This run uses the IHP SG13G2 PDK with a modified .lib file. The gates' delay, capacitance and power values were changed, so the results differ from those of the original IHP SG13G2. The other PDK files (.lef, .gds, wire RC) are unchanged.

==> config.mk <==
export PLATFORM = ihp-sg13g2
export DESIGN_NAME = bps_gen_param
export DESIGN_NICKNAME = d
export VERILOG_FILES = /design/src/rtl/bps_gen_pkg.sv /design/src/rtl/bps_div_sel.sv /design/src/rtl/bps_gen_param.sv
export SDC_FILE = /design/constraint.sdc
export NUM_CORES = 1
export LEC_CHECK = 0
export ABC_AREA = 1
export BUFFER_PORTS_ARGS = -buffer_cell sg13g2_buf_2
export CORE_MARGIN = 24
export CORE_UTILIZATION = 45
export DETAILED_ROUTE_END_ITERATION = 8
export LIB_FILES = /design/modified/sg13g2_stdcell_typ_1p20V_25C.lib
export SLEW_MARGIN = 10
export SYNTH_ARGS = -nofsm -noshare
export SYNTH_HDL_FRONTEND = slang
export SYNTH_SLANG_ARGS = --single-unit
==> constraint.sdc <==
create_clock -name clk -period 2.85 [get_ports clk]
set_input_delay 0.1425 -clock clk [delete_from_list [all_inputs] [get_ports clk]]
set_output_delay 0.1425 -clock clk [all_outputs]
set_load 0.05 [all_outputs]
==> src/rtl/bps_gen_pkg.sv <==
// Shared types and default divisors for the UART bit-rate generator.
package bps_gen_pkg;

    typedef enum logic {
        IDLE,
        RUN
    } state_t;

    localparam int MIN_DIV  = 32;
    localparam int DEF_DIV0 = 5208;
    localparam int DEF_DIV1 = 2604;
    localparam int DEF_DIV2 = 434;
    localparam int DEF_DIV3 = 868;

endpackage

==> src/rtl/bps_div_sel.sv <==
// Custom divisor register with minimum-value filter and rate select mux.
module bps_div_sel
    import bps_gen_pkg::*;
#(
    parameter int CNT_W = 16,
    parameter int MIN   = MIN_DIV,
    parameter int DIV0  = DEF_DIV0,
    parameter int DIV1  = DEF_DIV1,
    parameter int DIV2  = DEF_DIV2,
    parameter int DIV3  = DEF_DIV3
) (
    input  logic             clk,
    input  logic             rst,
    input  logic [1:0]       baud_sel,
    input  logic             div_we,
    input  logic [CNT_W-1:0] div_in,
    output logic [CNT_W-1:0] div_sel
);

    logic [CNT_W-1:0] div_cus;

    // Too-small divisors would leave no room for the oversample counter.
    always_ff @(posedge clk or negedge rst) begin
        if (!rst) begin
            div_cus <= CNT_W'(DIV3);
        end else if (div_we && div_in >= CNT_W'(MIN)) begin
            div_cus <= div_in;
        end
    end

    always_comb begin
        div_sel = div_cus;
        unique case (baud_sel)
            2'd0:    div_sel = CNT_W'(DIV0);
            2'd1:    div_sel = CNT_W'(DIV1);
            2'd2:    div_sel = CNT_W'(DIV2);
            default: div_sel = div_cus;
        endcase
    end

endmodule

==> src/rtl/bps_gen_param.sv <==
// UART frame timer: mid-bit sample, bit edge, 16x tick, bit index, frame end.
module bps_gen_param
    import bps_gen_pkg::*;
#(
    parameter int CNT_W      = 16,
    parameter int OS_LOG2    = 4,
    parameter int FRAME_BITS = 10,
    parameter int DIV0       = DEF_DIV0,
    parameter int DIV1       = DEF_DIV1,
    parameter int DIV2       = DEF_DIV2,
    parameter int DIV3       = DEF_DIV3
) (
    input  logic             clk,
    input  logic             rst,
    input  logic             bps_start,
    input  logic [1:0]       baud_sel,
    input  logic             div_we,
    input  logic [CNT_W-1:0] div_in,
    output logic             bps_clk,
    output logic             bit_edge,
    output logic             os_tick,
    output logic [3:0]       bit_idx,
    output logic             frame_done,
    output logic             busy
);

    state_t           state;
    logic [CNT_W-1:0] cnt;
    logic [CNT_W-1:0] os_cnt;
    logic [CNT_W-1:0] div_l;
    logic [CNT_W-1:0] div_sel;
    logic [3:0]       bit_q;

    logic [CNT_W-1:0] half;
    logic [CNT_W-1:0] os_div;
    logic             run;
    logic             cnt_last;
    logic             os_last;
    logic             bit_last;

    bps_div_sel #(
        .CNT_W (CNT_W),
        .MIN   (2 ** (OS_LOG2 + 1)),
        .DIV0  (DIV0),
        .DIV1  (DIV1),
        .DIV2  (DIV2),
        .DIV3  (DIV3)
    ) u_div_sel (
        .clk      (clk),
        .rst      (rst),
        .baud_sel (baud_sel),
        .div_we   (div_we),
        .div_in   (div_in),
        .div_sel  (div_sel)
    );

    assign half     = div_l >> 1;
    assign os_div   = div_l >> OS_LOG2;
    assign run      = (state == RUN);
    assign cnt_last = (cnt == div_l - CNT_W'(1));
    assign os_last  = (os_cnt == os_div - CNT_W'(1));
    assign bit_last = (bit_q == 4'(FRAME_BITS - 1));

    always_ff @(posedge clk or negedge rst) begin
        if (!rst) begin
            state  <= IDLE;
            cnt    <= '0;
            os_cnt <= '0;
            bit_q  <= '0;
            div_l  <= CNT_W'(DIV0);
        end else begin
            case (state)
                IDLE: begin
                    cnt    <= '0;
                    os_cnt <= '0;
                    bit_q  <= '0;
                    if (bps_start) begin
                        div_l <= div_sel;
                        state <= RUN;
                    end
                end
                RUN: begin
                    if (!bps_start) begin
                        state  <= IDLE;
                        cnt    <= '0;
                        os_cnt <= '0;
                        bit_q  <= '0;
                    end else if (cnt_last) begin
                        cnt    <= '0;
                        os_cnt <= '0;
                        if (bit_last) begin
                            // Back-to-back frame picks up the current select.
                            bit_q <= '0;
                            div_l <= div_sel;
                        end else begin
                            bit_q <= bit_q + 4'd1;
                        end
                    end else begin
                        cnt    <= cnt + CNT_W'(1);
                        os_cnt <= os_last ? '0 : os_cnt + CNT_W'(1);
                    end
                end
                default: state <= IDLE;
            endcase
        end
    end

    assign bps_clk    = run && (cnt == half);
    assign bit_edge   = run && cnt_last;
    assign os_tick    = run && os_last;
    assign frame_done = run && cnt_last && bit_last;
    assign bit_idx    = run ? bit_q : 4'd0;
    assign busy       = run;

endmodule

==> ihp-sg13g2_excerpts/config.mk <==
# Some lines of ihp-sg13g2/config.mk
# The design's config.mk overrides what is set with ?=.
export DONT_USE_CELLS += \
sg13g2_lgcp_1 \
sg13g2_sighold \
sg13g2_slgcp_1 \
sg13g2_dfrbp_2
export CORE_MARGIN ?= 17.5
export PLACE_DENSITY ?= 0.65
export MIN_ROUTING_LAYER    ?= Metal2
export MAX_ROUTING_LAYER    ?= Metal5
==> ihp-sg13g2_excerpts/tech.lef <==
# Some lines of ihp-sg13g2/lef/sg13g2_tech.lef
LAYER Metal2
  TYPE ROUTING ;
  DIRECTION VERTICAL ;
  PITCH 0.48 ;
  WIDTH 0.20 ;
END Metal2
LAYER Metal3
  TYPE ROUTING ;
  DIRECTION HORIZONTAL ;
  PITCH 0.42 ;
  WIDTH 0.20 ;
END Metal3
LAYER Metal4
  TYPE ROUTING ;
  DIRECTION VERTICAL ;
  PITCH 0.48 ;
  WIDTH 0.20 ;
END Metal4
LAYER Metal5
  TYPE ROUTING ;
  DIRECTION HORIZONTAL ;
  PITCH 0.42 ;
  WIDTH 0.20 ;
END Metal5
# Some lines of ihp-sg13g2/lef/sg13g2_stdcell.lef
SITE CoreSite
  CLASS CORE ;
  SIZE 0.48 BY 3.78 ;
END CoreSite
==> ihp-sg13g2_excerpts/setRC.tcl <==
# Some lines of ihp-sg13g2/setRC.tcl
# kohm/um and pF/um, for estimates until the routed wires are extracted.
set_layer_rc -layer Metal2 -resistance 2.53519E-03 -capacitance 1.69121E-04
set_layer_rc -layer Metal3 -resistance 1.54329E-03 -capacitance 1.82832E-04
set_layer_rc -layer Metal4 -resistance 6.31424E-04 -capacitance 1.66454E-04
set_layer_rc -layer Metal5 -resistance 6.84051E-04 -capacitance 8.57431E-05
set_wire_rc -signal -resistance 2.07259E-03 -capacitance 1.73072E-04
set_wire_rc -clock -resistance 2.48603E-03 -capacitance 1.44812E-04
==> ihp-sg13g2_excerpts/modified/cells.lib <==
/* modified .lib (not the original values) */
/* Excerpt of the modified library that the flow read. Cells: for some kinds of gate, the type with
   the most instances after synthesis of run 1. Some cells of the worst setup path after synthesis
   of run 1 are included. Some of that path's arcs have their delay table, with only the index
   points near the path's slews and loads. Where several tables fit an arc's edges, the slowest sets
   its delay; tables that set no delay on this path are left out. Further tables are examples, with
   their first few index points only. Other cells, attributes and tables are omitted. */
/* /design/modified/sg13g2_stdcell_typ_1p20V_25C.lib (modified) */
library (sg13g2_stdcell_typ_1p20V_25C) {
  delay_model : table_lookup;
  capacitive_load_unit (1,pf);
  leakage_power_unit : "1pW";
  time_unit : "1ns";
  voltage_unit : "1V";
  nom_voltage : 1.2;
  power_lut_template (POWER_7x7ds1) {
    variable_1 : input_transition_time;
    variable_2 : total_output_net_capacitance;
  }
  lu_table_template (TIMING_DELAY_7x7ds1) {
    variable_1 : input_net_transition;
    variable_2 : total_output_net_capacitance;
  }
  power_lut_template (passive_POWER_7x1ds1) {
    variable_1 : input_transition_time;
  }
  cell (sg13g2_a21oi_1) {
    area : 9.072;
    cell_leakage_power : 202.624;
    pin (Y) {
      direction : "output";
      function : "!((A1*A2)+B1)";
      timing () {
        related_pin : "A1";
        timing_sense : negative_unate;
        timing_type : combinational;
        cell_rise (TIMING_DELAY_7x7ds1) {
          index_1 ("0.0186, 0.0966");
          index_2 ("0.001, 0.0234, 0.039");
          values ( \
            "0.0511321, 0.194786, 0.292922", \
            "0.0791861, 0.230167, 0.328765" \
          );
        }
      }
    }
    pin (A1) {
      direction : "input";
      capacitance : 0.00295364;
      rise_capacitance : 0.0029262;
      fall_capacitance : 0.00298108;
    }
    pin (A2) {
      direction : "input";
      capacitance : 0.0029885;
      rise_capacitance : 0.0030339;
      fall_capacitance : 0.0029431;
    }
    pin (B1) {
      direction : "input";
      capacitance : 0.00282072;
      rise_capacitance : 0.00288982;
      fall_capacitance : 0.00275163;
    }
  }
  cell (sg13g2_buf_1) {
    area : 7.2576;
    cell_leakage_power : 121.349;
    pin (X) {
      direction : "output";
      function : "A";
    }
    pin (A) {
      direction : "input";
      capacitance : 0.00262553;
      rise_capacitance : 0.00265957;
      fall_capacitance : 0.0025915;
    }
  }
  cell (sg13g2_buf_8) {
    area : 23.5872;
    pin (X) {
      direction : "output";
      function : "A";
      timing () {
        related_pin : "A";
        timing_sense : positive_unate;
        timing_type : combinational;
        cell_rise (TIMING_DELAY_7x7ds1) {
          index_1 ("0.0186, 0.0966");
          index_2 ("0.001, 0.1872");
          values ( \
            "0.0676032, 0.15574", \
            "0.113351, 0.202911" \
          );
        }
      }
    }
    pin (A) {
      direction : "input";
      capacitance : 0.0099363;
      rise_capacitance : 0.0101023;
      fall_capacitance : 0.00977036;
    }
  }
  cell (sg13g2_dfrbpq_1) {
    area : 48.9888;
    cell_leakage_power : 689.197;
    pin (Q) {
      direction : "output";
      function : "IQ";
      timing () {
        related_pin : "CLK";
        timing_sense : non_unate;
        timing_type : rising_edge;
        cell_rise (TIMING_DELAY_7x7ds1) {
          index_1 ("0.0186, 0.0966, 0.174");
          index_2 ("0.001, 0.0234, 0.039");
          values ( \
            "0.14537, 0.206047, 0.246331", \
            "0.180311, 0.241523, 0.281915", \
            "0.204183, 0.265283, 0.305664" \
          );
        }
      }
    }
    pin (CLK) {
      direction : "input";
      capacitance : 0.00368367;
      rise_capacitance : 0.00394924;
      fall_capacitance : 0.00337385;
      internal_power () {
        rise_power (passive_POWER_7x1ds1) {
          index_1 ("0.0186, 0.0966");
          values ( \
            "0.0133666, 0.0128992" \
          );
        }
      }
    }
    pin (D) {
      direction : "input";
      capacitance : 0.00188809;
      rise_capacitance : 0.00187467;
      fall_capacitance : 0.00190153;
    }
    pin (RESET_B) {
      direction : "input";
      capacitance : 0.00676526;
      rise_capacitance : 0.00677846;
      fall_capacitance : 0.00675425;
    }
    ff (IQ,IQN) {
      clear : "RESET_B'";
      clocked_on : "CLK";
      next_state : "D";
    }
  }
  cell (sg13g2_inv_1) {
    area : 5.4432;
    cell_leakage_power : 65.5233;
    pin (Y) {
      direction : "output";
      function : "!(A)";
    }
    pin (A) {
      direction : "input";
      capacitance : 0.00312552;
      rise_capacitance : 0.00318193;
      fall_capacitance : 0.00306912;
    }
  }
  cell (sg13g2_inv_2) {
    area : 7.2576;
    pin (Y) {
      direction : "output";
      function : "!(A)";
      timing () {
        related_pin : "A";
        timing_sense : negative_unate;
        timing_type : combinational;
        cell_rise (TIMING_DELAY_7x7ds1) {
          index_1 ("0.0186, 0.0966, 0.174");
          index_2 ("0.001, 0.0468");
          values ( \
            "0.0159148, 0.0750289", \
            "0.0299605, 0.112777", \
            "0.0367806, 0.142493" \
          );
        }
      }
    }
    pin (A) {
      direction : "input";
      capacitance : 0.00618562;
      rise_capacitance : 0.00629628;
      fall_capacitance : 0.00607495;
    }
  }
  cell (sg13g2_mux2_1) {
    area : 18.144;
    cell_leakage_power : 320.241;
    pin (X) {
      direction : "output";
      function : "(!S*A0)+(S*A1)";
      timing () {
        related_pin : "A0";
        timing_sense : positive_unate;
        timing_type : combinational;
        cell_rise (TIMING_DELAY_7x7ds1) {
          index_1 ("0.0186, 0.0966, 0.174");
          index_2 ("0.001, 0.0234");
          values ( \
            "0.074652, 0.141382", \
            "0.108209, 0.175254", \
            "0.131045, 0.198933" \
          );
        }
      }
    }
    pin (A0) {
      direction : "input";
      capacitance : 0.00316983;
      rise_capacitance : 0.00321823;
      fall_capacitance : 0.00312141;
    }
    pin (A1) {
      direction : "input";
      capacitance : 0.00328846;
      rise_capacitance : 0.00333667;
      fall_capacitance : 0.00324024;
    }
    pin (S) {
      direction : "input";
      capacitance : 0.00575735;
      rise_capacitance : 0.00581011;
      fall_capacitance : 0.00570459;
    }
  }
  cell (sg13g2_nand2_1) {
    area : 7.2576;
    cell_leakage_power : 141.367;
    pin (Y) {
      direction : "output";
      function : "!(A*B)";
      internal_power () {
        related_pin : "B";
        rise_power (POWER_7x7ds1) {
          index_1 ("0.0186, 0.0966");
          index_2 ("0.001, 0.0234, 0.039");
          values ( \
            "0.00224424, 0.00241398, 0.00238558", \
            "0.00206872, 0.00225736, 0.00226334" \
          );
        }
      }
    }
    pin (A) {
      direction : "input";
      capacitance : 0.00274163;
      rise_capacitance : 0.00278126;
      fall_capacitance : 0.00270201;
    }
    pin (B) {
      direction : "input";
      capacitance : 0.00282921;
      rise_capacitance : 0.00294123;
      fall_capacitance : 0.00271719;
    }
  }
  cell (sg13g2_nand4_1) {
    area : 10.8864;
    pin (Y) {
      direction : "output";
      function : "!(A*B*C*D)";
      timing () {
        related_pin : "A";
        timing_sense : negative_unate;
        timing_type : combinational;
        cell_fall (TIMING_DELAY_7x7ds1) {
          index_1 ("0.0186, 0.0966, 0.174");
          index_2 ("0.001, 0.0234, 0.039");
          values ( \
            "0.0611422, 0.252745, 0.383825", \
            "0.0891137, 0.288366, 0.419938", \
            "0.108822, 0.323937, 0.456337" \
          );
        }
      }
    }
    pin (A) {
      direction : "input";
      capacitance : 0.00272748;
      rise_capacitance : 0.00275735;
      fall_capacitance : 0.0026976;
    }
    pin (B) {
      direction : "input";
      capacitance : 0.00285982;
      rise_capacitance : 0.00295163;
      fall_capacitance : 0.00276801;
    }
    pin (C) {
      direction : "input";
      capacitance : 0.00287762;
      rise_capacitance : 0.0029815;
      fall_capacitance : 0.00277373;
    }
    pin (D) {
      direction : "input";
      capacitance : 0.00284937;
      rise_capacitance : 0.00296521;
      fall_capacitance : 0.00273355;
    }
  }
  cell (sg13g2_nor2_1) {
    area : 7.2576;
    cell_leakage_power : 131.848;
    pin (Y) {
      direction : "output";
      function : "!(A+B)";
    }
    pin (A) {
      direction : "input";
      capacitance : 0.00337515;
      rise_capacitance : 0.00334352;
      fall_capacitance : 0.00340679;
    }
    pin (B) {
      direction : "input";
      capacitance : 0.00324016;
      rise_capacitance : 0.00332197;
      fall_capacitance : 0.00315833;
    }
  }
  cell (sg13g2_nor3_1) {
    area : 9.072;
    pin (Y) {
      direction : "output";
      function : "!(A+B+C)";
      timing () {
        related_pin : "C";
        timing_sense : negative_unate;
        timing_type : combinational;
        cell_rise (TIMING_DELAY_7x7ds1) {
          index_1 ("0.0966, 0.174");
          index_2 ("0.039, 0.0648");
          values ( \
            "0.523863, 0.804325", \
            "0.56108, 0.84182" \
          );
        }
      }
    }
    pin (A) {
      direction : "input";
      capacitance : 0.00334219;
      rise_capacitance : 0.00329684;
      fall_capacitance : 0.00338752;
    }
    pin (B) {
      direction : "input";
      capacitance : 0.00335471;
      rise_capacitance : 0.00334404;
      fall_capacitance : 0.00336539;
    }
    pin (C) {
      direction : "input";
      capacitance : 0.00321762;
      rise_capacitance : 0.00330356;
      fall_capacitance : 0.00313169;
    }
  }
  cell (sg13g2_o21ai_1) {
    area : 9.072;
    cell_leakage_power : 154.501;
    pin (Y) {
      direction : "output";
      function : "!((A1+A2)*B1)";
      timing () {
        related_pin : "A1";
        timing_sense : negative_unate;
        timing_type : combinational;
        cell_rise (TIMING_DELAY_7x7ds1) {
          index_1 ("0.0186, 0.0966, 0.174");
          index_2 ("0.001, 0.0234");
          values ( \
            "0.0768677, 0.257171", \
            "0.109651, 0.294437", \
            "0.130967, 0.32633" \
          );
        }
      }
    }
    pin (A1) {
      direction : "input";
      capacitance : 0.00455159;
      rise_capacitance : 0.00467664;
      fall_capacitance : 0.00442654;
    }
    pin (A2) {
      direction : "input";
      capacitance : 0.00450981;
      rise_capacitance : 0.00476218;
      fall_capacitance : 0.00425744;
    }
    pin (B1) {
      direction : "input";
      capacitance : 0.004333;
      rise_capacitance : 0.00445449;
      fall_capacitance : 0.00421151;
    }
  }
  cell (sg13g2_xnor2_1) {
    area : 14.5152;
    cell_leakage_power : 364.214;
    pin (Y) {
      direction : "output";
      function : "!(A^B)";
      timing () {
        related_pin : "B";
        timing_sense : positive_unate;
        timing_type : combinational;
        when : "A";
        cell_fall (TIMING_DELAY_7x7ds1) {
          index_1 ("0.0966, 0.174");
          index_2 ("0.001, 0.0234, 0.039");
          values ( \
            "0.0779685, 0.148216, 0.196097", \
            "0.093561, 0.164676, 0.212541" \
          );
        }
      }
      internal_power () {
        related_pin : "B";
        rise_power (POWER_7x7ds1) {
          index_1 ("0.0186, 0.0966, 0.174");
          index_2 ("0.001, 0.0234");
          values ( \
            "0.0108979, 0.0108526", \
            "0.0104359, 0.0106519", \
            "0.0104436, 0.010671" \
          );
        }
      }
    }
    pin (A) {
      direction : "input";
      capacitance : 0.00618397;
      rise_capacitance : 0.00622048;
      fall_capacitance : 0.00614746;
    }
    pin (B) {
      direction : "input";
      capacitance : 0.00559714;
      rise_capacitance : 0.00562057;
      fall_capacitance : 0.00557371;
    }
  }
}
# results with the modified .lib
=== Word level (Yosys, flattened, before mapping) ===
Cells that the tools add are included.

* Bits in registers: 69
* Latch bits: 0
* Memory bits (writable): 0
* Memory bits (read-only): 0
* Input port bits: 22
* Logic and storage cells: 50
* Memories: 0

* Add/subtract/negate cells: 5
* Multipliers: 0
* Divide/modulo/power cells: 0
* Order comparisons: 1
* Equal/unequal tests: 11
* Shifts and indexed selects: 0
* Mux-type cells: 19
* Bitwise gates (word level): 1
* Reductions and logical operators: 7

{| class="wikitable"
|+ Operators by type and width
! cell !! count
|-
| 2-to-1 mux 16 bit || 9
|-
| one-hot mux 16 bit (2 select lines) || 3
|-
| one-hot mux 16 bit (3 select lines) || 1
|-
| adder 16 x 1 -> 16 bit (second input constant) || 2
|-
| equality test 16 bit || 2
|-
| equality test 16 x 15 -> 1 bit || 1
|-
| >= comparator 16 x 6 -> 1 bit (second input constant) || 1
|-
| 2-to-1 mux 4 bit || 4
|-
| subtractor 16 x 1 -> 16 bit (second input constant) || 1
|-
| subtractor 12 x 1 -> 13 bit (second input constant) || 1
|-
| one-hot mux 4 bit (2 select lines) || 1
|-
| logical AND 1 bit || 5
|-
| adder 4 x 1 -> 4 bit (second input constant) || 1
|-
| equality test 4 bit (second input constant) || 1
|-
| != test 2 x 1 -> 1 bit (second input constant) || 2
|-
| != test 2 bit (second input constant) || 2
|-
| AND reduction 4 bit || 1
|-
| != test 3 x 2 -> 1 bit (second input constant) || 1
|-
| equality test 2 x 1 -> 1 bit (second input constant) || 1
|-
| equality test 2 bit (second input constant) || 1
|-
| logical NOT 2 bit || 1
|-
| 2-to-1 mux 1 bit || 1
|-
| NOT 1 bit || 1
|}

=== Longest topological paths before layout ===
Gate-level depths: netlist of run 1.

* Word-level depth: 6
* Mapped depth: 18

=== Modules after synthesis ===
A second synthesis of run 1 with hierarchy kept.

* Cell total of the unflattened synthesis: 597
* Area total of the unflattened synthesis: 8181.1 µm²

{| class="wikitable"
|+ By module, submodules not included
! module !! instances !! cells an instance !! area each (µm²)
|-
| bps_gen_param || 1 || 485 || 6550.0
|-
| bps_div_sel || 1 || 112 || 1631.1
|}

=== Worst setup path after synthesis of run 1 ===
No wires, ideal clock.

* Path kind: reg2out
* Start point: register div_l[4]
* End point: output port frame_done
* Arrival time: 2159 ps
* Data required time: 2707 ps
* Setup slack: 549 ps
* Stages on the path, launching flop included: 13
* Buffers on the path: 1
* Path through: dfrbpq_1 > buf_8 > nand3_1 > nor2_2 > nand4_1 > nor2_2 > nand2_2 > inv_2 > nand4_1 > xnor2_1 > inv_1 > nand4_1 > nor3_1

* Word-level cells in the longest chain between the ends: 4

{| class="wikitable"
|+ Ends and longest elaborated chain
! item !! line !! source
|-
| start: declaration || bps_gen_param.sv:30 || <nowiki>logic [CNT_W-1:0] div_l;</nowiki>
|-
| start signal: assignment || bps_gen_param.sv:70 || <nowiki>div_l <= CNT_W'(DIV0);</nowiki>
|-
| start signal: assignment || bps_gen_param.sv:78 || <nowiki>div_l <= div_sel;</nowiki>
|-
| start signal: assignment || bps_gen_param.sv:94 || <nowiki>div_l <= div_sel;</nowiki>
|-
| subtractor 16 x 1 -> 16 bit || bps_gen_param.sv:60 || <nowiki>assign cnt_last = (cnt == div_l - CNT_W'(1));</nowiki>
|-
| equality test 16 bit || bps_gen_param.sv:60 ||
|-
| logical AND 1 bit (2 in series) || bps_gen_param.sv:111 || <nowiki>assign frame_done = run && cnt_last && bit_last;</nowiki>
|-
| end: declaration || bps_gen_param.sv:23 || <nowiki>output logic frame_done,</nowiki>
|}

Every way passes these cells.

=== Worst setup path in the final report of run 1 ===
Same ends and word-level chain as after synthesis.

=== Cells and area after synthesis of run 1, for the excerpt's cell types ===
{| class="wikitable"
|+ Cells by type
! cell type !! count !! area of all instances (µm²)
|-
| nand2_1 || 89 || 645.9
|-
| inv_1 || 76 || 413.7
|-
| dfrbpq_1 || 69 || 3380.2
|-
| xnor2_1 || 56 || 812.9
|-
| nor2_1 || 36 || 261.3
|-
| o21ai_1 || 23 || 208.7
|-
| mux2_1 || 11 || 199.6
|-
| nand4_1 || 10 || 108.9
|-
| a21oi_1 || 10 || 90.7
|-
| nor3_1 || 8 || 72.6
|-
| buf_1 || 6 || 43.5
|-
| buf_8 || 3 || 70.8
|-
| inv_2 || 2 || 14.5
|-
| types not in the excerpt (11) || 129 || 1324.5
|-
| total || 528 || 7647.7
|}

=== Worst setup path after synthesis of run 1, arc by arc ===
No wires, ideal clock.

* Path kind: reg2out
* Clock arrival at the launching flip-flop: 0.0000 ns

{| class="wikitable"
|+ Arcs
! cell type !! arc !! edges !! input slew (ns) !! fanout !! load capacitance (pF) !! cell delay (ns) !! arrival at the output (ns)
|-
| dfrbpq_1 || CLK to Q || rise to rise || 0.0000 || 1 || 0.0101 || 0.1616 || 0.1616
|-
| buf_8 || A to X || rise to rise || 0.0484 || 8 || 0.0314 || 0.0996 || 0.2612
|-
| nand3_1 || B to Y || rise to fall || 0.0367 || 4 || 0.0178 || 0.1739 || 0.4351
|-
| nor2_2 || B to Y || fall to rise || 0.1816 || 3 || 0.0113 || 0.1356 || 0.5707
|-
| nand4_1 || A to Y || rise to fall || 0.1129 || 3 || 0.0148 || 0.2180 || 0.7886
|-
| nor2_2 || B to Y || fall to rise || 0.2155 || 5 || 0.0193 || 0.1906 || 0.9793
|-
| nand2_2 || A to Y || rise to fall || 0.1606 || 3 || 0.0177 || 0.1176 || 1.0969
|-
| inv_2 || A to Y || fall to rise || 0.0920 || 1 || 0.0028 || 0.0323 || 1.1291
|-
| nand4_1 || A to Y || rise to fall || 0.0245 || 1 || 0.0056 || 0.1025 || 1.2316
|-
| xnor2_1 || B to Y || fall to fall || 0.1112 || 2 || 0.0096 || 0.1078 || 1.3395
|-
| inv_1 || A to Y || fall to rise || 0.0586 || 1 || 0.0030 || 0.0331 || 1.3726
|-
| nand4_1 || C to Y || rise to fall || 0.0255 || 2 || 0.0063 || 0.1322 || 1.5048
|-
| nor3_1 || C to Y || fall to rise || 0.1182 || 1 || 0.0500 || 0.6539 || 2.1587
|}

* Arrival time: 2.1587 ns
* Data required time: 2.7075 ns
* Setup slack: 0.5488 ns

# results with the modified .lib
==> results of run 1 <==
logic make-up (layout without fill, tap and decap cells):
family          after synthesis  count (layout)  share of synthesized area (%)
mux                          11              11                          2.610
flops                        69              69                          44.20
buf+inv                      95             186                          8.399
xor+xnor                     65              65                          12.34
simple gates                253             253                          28.16
compound gates               35              35                          4.294
per-stage QoR:
stage	hold WS [ps]	util (%)	std cells
after CTS	9.688	54.04	614
after detailed placement	286.2	48.63	566
after global placement	285.8	48.63	566
after global routing	12.18	54.57	619
after floorplan	172.5	-	528
final	41.52	54.57	619
placed cells by master, fill, tap and decap left out:
cell type             netlist  final
sg13g2_xor2_1               9      9
sg13g2_nand2_2             24     25
sg13g2_buf_4                5     13
sg13g2_dlygate4sd3_1        0     20
sg13g2_nand3b_1             1      1
sg13g2_buf_2                3     30
sg13g2_nor3_1               8      6
sg13g2_nor2b_1             10     10
sg13g2_mux2_1              11     11
sg13g2_o21ai_1             23     23
sg13g2_nor2_1              36     35
sg13g2_inv_2                2      3
sg13g2_dfrbpq_1            69     66
sg13g2_nand2b_1             8      8
sg13g2_a221oi_1             2      2
sg13g2_a21oi_1             10     10
sg13g2_nand3_1             56     56
sg13g2_nand4_1             10     10
sg13g2_buf_8                3     17
sg13g2_nor4_1               5      5
sg13g2_buf_1                6     28
sg13g2_inv_1               76     75
sg13g2_nor3_2               0      2
sg13g2_nor2_2               6      7
sg13g2_nand2_1             89     88
sg13g2_xnor2_1             56     56
sg13g2_dfrbpq_2             0      3
cell type report:
cell class	instances	area, um^2
repair buffers	80	840.1
flip-flops and latches	69	3386
inverters	78	430.0
fillers	899	7372
multi-input cells	364	3647
clock buffers	28	551.6
where the power goes:
group | switching [uW] | total, uW | internal [uW]
Clock | 338 | 1330 | 994
Sequential | 45.2 | 1690 | 1650
Combinational | 137 | 311 | 175
worst paths after layout:
kind                                                  start                               end  slack, ps  depth (start not counted)
hold / removal                                  baud_sel[1]              div_l[9]$_DFFE_PN0P_         40                          4
setup / recovery                       div_l[4]$_DFFE_PN1P_                        frame_done        100                         12
hold reg to reg            u_div_sel.div_cus[8]$_DFFE_PN1P_  u_div_sel.div_cus[8]$_DFFE_PN1P_        300                          2
max in group asynchronous                               rst  u_div_sel.div_cus[7]$_DFFE_PN0P_       1550                          5
min in group asynchronous                               rst              bit_q[3]$_DFFE_PN0P_        390                          2
setup reg to reg                       div_l[4]$_DFFE_PN1P_                  cnt[1]$_DFF_PN0_        310                         15
what timing repair did:
| action | 4_1_cts | 5_1_grt |
|---|---|---|
| hold endpoints to repair | 19 | 0 |
| hold buffers | 20 | 0 |
| gates resized for setup | 0 | 11 |
| endpoints found under the setup margin | 0 | 3 |
| setup buffers | 0 | 5 |
worst min-delay path: cells and delay by family:
| kind | cells | cell delay, ps |
|---|---|---|
| buffers and inverters | 1 | 110 |
| and+or+nand+nor | 2 | 110 |
| AOI/OAI and AO/OA | 1 | 90 |
layer usage:
| layer | GRT usage (%) | part of all wire [%] | up-vias |
|---|---|---|---|
| Metal4 | 0.2855 | 3.1 | 0 |
| Metal2 | 15.06 | 54 | 1471 |
| Metal1 | - | - | 1889 |
| Metal5 | 0 | 0 | - |
| Metal3 | 9.343 | 43 | 69 |
registers in the layout (all words and copies together) (netlist names):
register,cells
cnt,16
bit_q,4
u_div_sel.div_cus,16
os_cnt,16
busy,1
div_l,16
==> impl_metrics.toml, run 1 <==
[timing]
slew_headroom_pct = 83.17
report.final.setup_viol = 0
fin_skew_ps = 3.563
tns_ps = 0
timing.final.ws_setup_ps = 100.8
max_fanout_violation_count = 1
timing.final.hold_violations = 0
slew_viols_final = 0
max_clock_freq_mhz = 363.7
share_of_the_clock_period_used_by_the_worst_path_after_layout_pct = 96.46
tightestPinTransition_ps = 422.0
layout_min_cycle_time_ps = 2749

[clocking]
worst_skew_pair.late_latency_ps = 450
clk_transition_reported_paths_ps = 50
clock-root-buffer = "sg13g2_buf_4"
htree_num_levels = 4
cts_inserted_buffers = 17
cts.sinks = 69
tritoncts = "built"
clock_tree.buffer_depth = 2

[detailed_routing]
routed_wirelength_mm = 13.20
firstDrtPassIters = 4
routed_length_on_metal4_um = 410
drtIter0Drc = 155
routed-via-count = 3429
wl_per_cell_um = 21.33
route.detailed.drc = 0
metal2Wirelength_mm = 7.142
routed_metal3_length_mm = 5.650
vias_per_cell = 5.540
post_route_antenna_net_violation_count = 0

[floorplan]
fp-row-count = 33
fp.dieH_um = 178.4
initial_utilization_pct = 47.13
top_level_ports = 31
nWellTaps = 0
fp.dieArea_um2 = 31810
fp.dieW_um = 178.4
design.core.area_um2 = 16230

[synthesis]
synth-seq-cells = 69
syn_area_per_cell_um2 = 14.48
post_synth_inst_count = 528
netlist_top_cells_area = "sg13g2_dfrbpq_1 44%, sg13g2_xnor2_1 11%, sg13g2_nand2_1 8.4%, sg13g2_nand3_1 6.6%, sg13g2_inv_1 5.4%"
post-synth-top-area-cell = "sg13g2_dfrbpq_1"
synthDominantCellAreaShare_pct = 44.20
yosys-top-cells-count = "89 x sg13g2_nand2_1, 76 x sg13g2_inv_1, 69 x sg13g2_dfrbpq_1"
synth_fp_nets = 550
synthesis.yosys.warnings = 1
post_synth_instance_area_um2 = 7648
synthMostInstantiatedCell = "sg13g2_nand2_1"
post_synthesis_sequential_area_ratio_pct = 44.20
postSynth.topFlopCell = "sg13g2_dfrbpq_1"
yosys.cell_types.count = 24

[global_routing]
grt_start_max_net_pins = 17
grt_antenna_before_repair = 0
gr-usage-all-layers_pct = 6.003
via_count_of_the_first_global_routing_pass = 3487
grt_pass1_wl_mm = 21.59
grt_remaining_overflow = 0

[run_status]
status = "complete, but fails checks"
violations_in_the_final_reports = "max-fanout violations"

[power]
pwr_density_cell_nw_per_um2 = 377.0
total_power_uw = 3338
irDropWorstVdd_uv = 4783
cell_leakage_power_uw = 0.8601

[critical_path]
critPathMaxStageDelay_ps = 250
timing.critical_path.max_delay_family = "simple AND/OR/NAND/NOR gates"
cp-start-kind = "register"
arrival_ps = 2610
maximum_fanout_along_the_worst_path = 8
worstPathRequired_ps = 2710
crit_path_top_delay_cell = "sg13g2_nand3_1"
worst-setup-path-type = "reg -> out"
cpMostUsedCell = "sg13g2_nand4_1"
timing.critical_path.buf_inv = 3
worst_setup_path_end_kind = "output port"
worstPathCellList = "nand3_1 > nor2_2 > nand4_1 > nor2_2 > buf_1 > nand4_1 > xnor2_1 > xnor2_1 > inv_1 > nand4_1 > nor3_2 > buf_8"

[run]
max_cap_violations = 0

[placement]
place_hpwl_mm = 10.10
dp_slack_ps = 303.2
place.gp.congestion = 0.4927
placement.cell_area_um2 = 7891
port-buffer-count = 30

[worst_hold_path]
holdCritPathClass = "in -> reg"

[cells_and_area]
antenna_cells = 0
area_growth_pct = 15.78
drive_gt1_share_pct = 16.16
fin_nets = 632
final_area_um2 = 8854
Power figures use the tool's default switching activity.
==> run 2: changes to the inputs <==
--- a/config.mk
+++ b/config.mk
@@ -6,11 +6,12 @@
 export NUM_CORES = 1
 export LEC_CHECK = 0
 export ABC_AREA = 1
-export BUFFER_PORTS_ARGS = -buffer_cell sg13g2_buf_2
+export BUFFER_PORTS_ARGS = -buffer_cell sg13g2_buf_4
 export CORE_MARGIN = 24
 export CORE_UTILIZATION = 45
 export DETAILED_ROUTE_END_ITERATION = 8
 export LIB_FILES = /design/modified/sg13g2_stdcell_typ_1p20V_25C.lib
+export PLACE_DENSITY = 0.67
 export SLEW_MARGIN = 10
 export SYNTH_ARGS = -nofsm -noshare
 export SYNTH_HDL_FRONTEND = slang
# results with the modified .lib
==> run 2 against run 1 <==
Against the previous run:
- the flow still finishes with violations (max-fanout violations)
- critical path depth rose by 2
- worst setup slack improved by 140 ps
- non-clock buffer count rose by 5
- clock power barely moved
- final area rose by 2.2%
- register-to-register slack barely moved
- via count fell by 0.67%
- final cell count rose by 0.81%
- combinational power rose by 4%
- clock skew rose by 2.7 ps
- critical endpoint unchanged
==> impl_metrics.toml, run 2 (synthesis gave the netlist of run 1 again) <==
[run_status]
status = "complete, but fails checks"
violations_in_the_final_reports = "max-fanout violations"

[cells_and_area]
fin_nets = 637
n_fill_cell = 875
final_area_um2 = 9048
drive_gt1_share_pct = 15.38
mostFrequentLayoutCell = "sg13g2_nand2_1"
sequential_standard_cell_area_um2 = 3380
area_growth_pct = 18.32
final_cell_count_no_fill = 624
layout_common_cells = "88 x sg13g2_nand2_1, 76 x sg13g2_inv_1, 69 x sg13g2_dfrbpq_1"
total_area_of_multi_input_combinational_cells_um2 = 3643
antenna_cells = 0

[detailed_routing]
wl_per_cell_um = 20.91
route.detailed.drc = 0
post_route_antenna_net_violation_count = 0
firstDrtPassIters = 4
routed_wirelength_mm = 13.05
routed-via-count = 3406
routed_length_on_metal4_um = 549
drtIter0Drc = 135
routed_metal3_length_mm = 5.642
vias_per_cell = 5.458
routed.top_layer = "Metal4"
metal2Wirelength_mm = 6.857

[global_routing]
grt_start_max_net_pins = 17
grt_remaining_overflow = 0
grt_antenna_before_repair = 0
grt_pass1_wl_mm = 21.27
via_count_of_the_first_global_routing_pass = 3499
gr-usage-all-layers_pct = 5.887

[clocking]
clock-root-buffer = "sg13g2_buf_4"
htree_num_levels = 4
worst_skew_pair.late_latency_ps = 450
cts_inserted_buffers = 17
clock_tree.buffer_depth = 2
cts.sinks = 69
clk_transition_reported_paths_ps = 50
tritoncts = "built"

[timing]
fin_skew_ps = 6.267
report.final.setup_viol = 0
max_clock_freq_mhz = 383.1
slew_headroom_pct = 85.10
layout_min_cycle_time_ps = 2610
timing.final.hold_violations = 0
timing.final.ws_setup_ps = 239.7
tightestPinTransition_ps = 373.5
max_fanout_violation_count = 1
share_of_the_clock_period_used_by_the_worst_path_after_layout_pct = 91.59
slew_viols_final = 0

[placement]
dp_slack_ps = 259.1
post-place-cells = 565
port-buffer-count = 30
place_hpwl_mm = 10.23
place.gp.congestion = 0.4969
placement.cell_area_um2 = 8047

[floorplan]
design.core.area_um2 = 16230
initial_utilization_pct = 47.13
top_level_ports = 31
nWellTaps = 0
fp-row-count = 33
fp.dieArea_um2 = 31810
fp.dieW_um = 178.4
fp.dieH_um = 178.4

[power]
irDropWorstVdd_uv = 5991
pwr_density_cell_nw_per_um2 = 370.0
cell_leakage_power_uw = 0.8475

[critical_path]
worstPathCellList = "inv_1 > nand3_1 > buf_4 > nor2_2 > nand4_1 > buf_1 > nor2_2 > buf_1 > nand2_1 > a21oi_1 > nand2b_1 > nand4_1 > nor3_2 > buf_4"
timing.critical_path.buf_inv = 5
cp-start-kind = "register"
crit_path_top_delay_cell = "sg13g2_dfrbpq_1"
maximum_fanout_along_the_worst_path = 5
worst_setup_path_end_kind = "output port"
worst-setup-path-type = "reg -> out"
timing.critical_path.max_delay_family = "simple AND/OR/NAND/NOR gates"
arrival_ps = 2470
critPathMaxStageDelay_ps = 220
worstPathRequired_ps = 2710

[run]
max_cap_violations = 0

[worst_hold_path]
holdCritPathClass = "in -> reg"
## run 2: cell count changes in the layout (fill, tap and decap cells not counted), sizes merged
cell,before,now
dlygate4sd3,20,22
buf,88,91
## run 2: timing repair
action | 4_1_cts | 5_1_grt
hold endpoints to repair | 26 | 2
setup endpoints to repair | 0 | 26
hold buffers | 21 | 1
setup buffers | 0 | 9
resized for setup | 0 | 3
## run 2: power breakdown
part	switching, uW	internal, uW	total [uW]
logic	136	189	324
clock network	336	993	1330
registers	45.4	1650	1690
total	517	2830	3350
## run 2: area by class of cell
| type | instances | share of cell area (%) |
|---|---|---|
| Clock buffer | 28 | 6.096 |
| Inverter | 78 | 4.732 |
| Multi-Input combinational cell | 364 | 40.26 |
| Sequential cell | 69 | 37.36 |
| Timing Repair Buffer | 85 | 11.55 |
## run 2: metrics by stage
step / setup TNS, ps / utilization, % / total power [uW] / hold WS (ps)
6_report: 0 / 55.76 / 3348 / 78.52
4_1_cts: 0 / 55.10 / 3359 / 1.833
5_1_grt: -40.04 / 55.76 / 3446 / 50.07
2_1_floorplan: 0 / - / 1925 / 172.5
3_5_place_dp: 0 / 49.59 / 2000 / 282.2
3_3_place_gp: 0 / 49.59 / 1994 / 280.2
## run 2: worst reg2reg max path, stage delays in order (launching register included)
cell,delay (ps)
sg13g2_dfrbpq_1,220
sg13g2_inv_1,70
sg13g2_nand3_1,100
sg13g2_buf_4,140
sg13g2_nor2_2,100
sg13g2_nand4_1,140
sg13g2_buf_1,150
sg13g2_nor2_2,140
sg13g2_buf_1,130
sg13g2_nand2_1,50
sg13g2_a21oi_1,130
sg13g2_nand2_1,100
sg13g2_nand2_1,70
sg13g2_nor2_2,60
sg13g2_nand2_1,40
sg13g2_nand2_1,220
sg13g2_inv_2,140
sg13g2_nand2_2,120
sg13g2_buf_1,190
sg13g2_nor2_1,100
## run 2: worst paths after layout
check / startpoint / end / slack (ps) / depth (start not counted)
max: div_l[5]$_DFFE_PN0P_ / frame_done / 240 / 14
min: div_we / u_div_sel.div_cus[7]$_DFFE_PN0P_ / 80 / 3
max reg2reg: div_l[5]$_DFFE_PN0P_ / os_cnt[1]$_DFF_PN0_ / 300 / 19
min reg2reg: u_div_sel.div_cus[6]$_DFFE_PN1P_ / u_div_sel.div_cus[6]$_DFFE_PN1P_ / 300 / 2
max in group asynchronous: rst / div_l[6]$_DFFE_PN1P_ / 1550 / 5
min in group asynchronous: rst / bit_q[0]$_DFFE_PN0P_ / 390 / 2
## run 2: per-layer routing
layer	vias up	track usage, %
Metal3	78	9.475
Metal1	1907	-
Metal5	-	0
Metal2	1421	14.46
Metal4	0	0.1856
==> run 3: changes to the inputs <==
--- a/config.mk
+++ b/config.mk
@@ -7,11 +7,13 @@
 export LEC_CHECK = 0
 export ABC_AREA = 1
 export BUFFER_PORTS_ARGS = -buffer_cell sg13g2_buf_4
+export CORE_ASPECT_RATIO = 1.1
 export CORE_MARGIN = 24
 export CORE_UTILIZATION = 45
 export DETAILED_ROUTE_END_ITERATION = 8
 export LIB_FILES = /design/modified/sg13g2_stdcell_typ_1p20V_25C.lib
 export PLACE_DENSITY = 0.67
+export RECOVER_POWER = 100
 export SLEW_MARGIN = 10
 export SYNTH_ARGS = -nofsm -noshare
 export SYNTH_HDL_FRONTEND = slang
# results with the modified .lib
==> run 3 against run 2 <==
Against the previous run:
- via count rose by 0.26%
- sequential power barely moved
- clock skew rose by 3.2 ps
- the run still ends with max-fanout violations unresolved
- core utilization fell by 1.2 points
- first-iteration DRC count rose by 27%
- wire length rose by 2.9%
- fmax fell by 2.3%
- non-clock buffer count fell by 4
- final area fell by 1.1%
==> impl_metrics.toml, run 3 (synthesis gave the netlist of run 1 again) <==
[clocking]
clock_tree.buffer_depth = 2
tritoncts = "built"
htree_num_levels = 4
cts.sinks = 69
clk_transition_reported_paths_ps = 40
worst_skew_pair.late_latency_ps = 440
cts_inserted_buffers = 17
clock-root-buffer = "sg13g2_buf_4"

[global_routing]
grt_antenna_before_repair = 0
grt_start_max_net_pins = 17
grt_remaining_overflow = 0
via_count_of_the_first_global_routing_pass = 3410
gr-usage-all-layers_pct = 5.949
grt_pass1_wl_mm = 21.41

[critical_path]
worst-setup-path-type = "reg -> out"
regToRegSetupSlack_ps = 310
setup.worst_path.end = "frame_done"
critPathMaxStageDelay_ps = 220
worstPathRequired_ps = 2710
worst_setup_path_startpoint = "div_l[5]$_DFFE_PN0P_"
reg2regPathDepth = 17
arrival_ps = 2530
rr_endpoint = "os_cnt[3]$_DFF_PN0_"
cp_num_cells = 14
rr_startpoint = "div_l[5]$_DFFE_PN0P_"
worstPathCellList = "inv_1 > nand3_1 > nor2_2 > nand4_1 > buf_2 > nor2_2 > nand2_2 > inv_2 > nand4_1 > xnor2_1 > inv_1 > nand4_1 > nor3_1 > buf_4"
cpMostUsedCell = "sg13g2_nand4_1"
timing.critical_path.buf_inv = 5
worst_setup_path_end_kind = "output port"
timing.critical_path.max_delay_family = "simple AND/OR/NAND/NOR gates"
crit_path_top_delay_cell = "sg13g2_dfrbpq_1"
cp-start-kind = "register"
maximum_fanout_along_the_worst_path = 5

[detailed_routing]
drtIter0Drc = 171
routed_wirelength_mm = 13.42
wl_per_cell_um = 21.65
routed-via-count = 3415
vias_per_cell = 5.508
firstDrtPassIters = 4
post_route_antenna_net_violation_count = 0
route.detailed.drc = 0

[run]
max_cap_violations = 0

[power]
cellInternalPower_uw = 2823
irDropWorstVdd_uv = 7299
power.share.switching_pct = 15.53
pwr_density_cell_nw_per_um2 = 373.6
cell_leakage_power_uw = 0.8611
p_comb_share_pct = 9.6
switchingPower_uw = 519.0
power_frac_seq_pct = 50.7
power.share.clock_pct = 39.7

[timing]
max_fanout_violation_count = 1
share_of_the_clock_period_used_by_the_worst_path_after_layout_pct = 93.76
slew_viols_final = 0
layout_min_cycle_time_ps = 2672
max_clock_freq_mhz = 374.2
fin_skew_ps = 9.509
tightestPinTransition_ps = 346.1
timing.final.ws_setup_ps = 177.8
report.final.setup_viol = 0
timing.final.hold_violations = 0
slew_headroom_pct = 86.19

[placement]
port-buffer-count = 30
post-place-cells = 565
dp_slack_ps = 236.0
place_hpwl_mm = 10.44
place.gp.congestion = 0.5004

[cells_and_area]
layout_common_cells = "89 x sg13g2_nand2_1, 75 x sg13g2_inv_1, 68 x sg13g2_dfrbpq_1"
drive_gt1_share_pct = 13.87
area_growth_pct = 16.99
layout.core_utilization_pct = 54.61
final_cell_count_no_fill = 620
fin_nets = 633
mostFrequentLayoutCell = "sg13g2_nand2_1"
antenna_cells = 0

[floorplan]
fp.dieH_um = 184.7
fp.dieArea_um2 = 31830
initial_utilization_pct = 46.68
fp-row-count = 35
design.core.area_um2 = 16380
nWellTaps = 0
top_level_ports = 31
fp.dieW_um = 172.3

[run_status]
violations_in_the_final_reports = "max-fanout violations"
status = "complete, but fails checks"

[worst_hold_path]
holdCritPathClass = "reg -> reg"
## run 3: tightest hold or removal path: stages, from the launching register on
cell	delay, ps
sg13g2_dfrbpq_1	190
sg13g2_nand2_2	50
sg13g2_nand2_2	40
## run 3: area by class of cell
| cell class | instances | area [um^2] |
|---|---|---|
| Timing Repair Buffer | 81 | 950.7 |
| Inverter | 78 | 430.0 |
| Multi-Input combinational cell | 364 | 3632 |
| Clock buffer | 28 | 551.6 |
| Fill cell | 918 | 7437 |
| Sequential cell | 69 | 3382 |
## run 3: layer usage
layer   track usage [%]  vias up  routed length [um]
Metal1                -     1900                   -
Metal3            9.035       81                5348
Metal2            15.36     1434                7391
Metal5                0        -                   0
Metal4          0.07044        0                 682
## run 3: worst min-delay path by stage
| stage | slack, ps | cells after the start | startpoint | endpoint |
|---|---|---|---|---|
| floorplan | 170 | 0 | bps_start | busy$_DFF_PN0_ |
| global placement | 270 | 1 | bps_start | busy$_DFF_PN0_ |
| detailed placement | 270 | 1 | bps_start | busy$_DFF_PN0_ |
| CTS | 0.6 | 3 | div_we | u_div_sel.div_cus[9]$_DFFE_PN1P_ |
| global route | 310 | 2 | bps_start | busy$_DFF_PN0_ |
| finish | 300 | 2 | div_l[2]$_DFFE_PN0P_ | div_l[2]$_DFFE_PN0P_ |
## run 3: timing repair
| item | in CTS | in global routing |
|---|---|---|
| endpoints found under the setup margin | 0 | 12 |
| setup buffers | 0 | 5 |
| endpoints found under the hold margin | 26 | 1 |
| hold buffers | 21 | 1 |
| resized for setup | 0 | 3 |
## run 3: power groups by stage
stage | sequential, uW | clock (uW) | combinational, uW
finish | 1690 | 1330 | 320
CTS | 1690 | 1350 | 318
global route | 1700 | 1400 | 345
detailed placement | 1720 | 0 | 286
global placement | 1710 | 0 | 280
floorplan | 1700 | 0 | 228
## run 3: metrics by stage
stage	total power (uW)	instance area [um^2]	setup TNS [ps]	hold slack [ps]
final	3343	8947	0	301.3
after global placement	1994	8047	0	271.0
after CTS	3364	8941	0	0.6392
after floorplan	1925	7648	0	172.5
after detailed placement	2002	8047	0	267.7
after global routing	3443	8947	-89.65	307.3
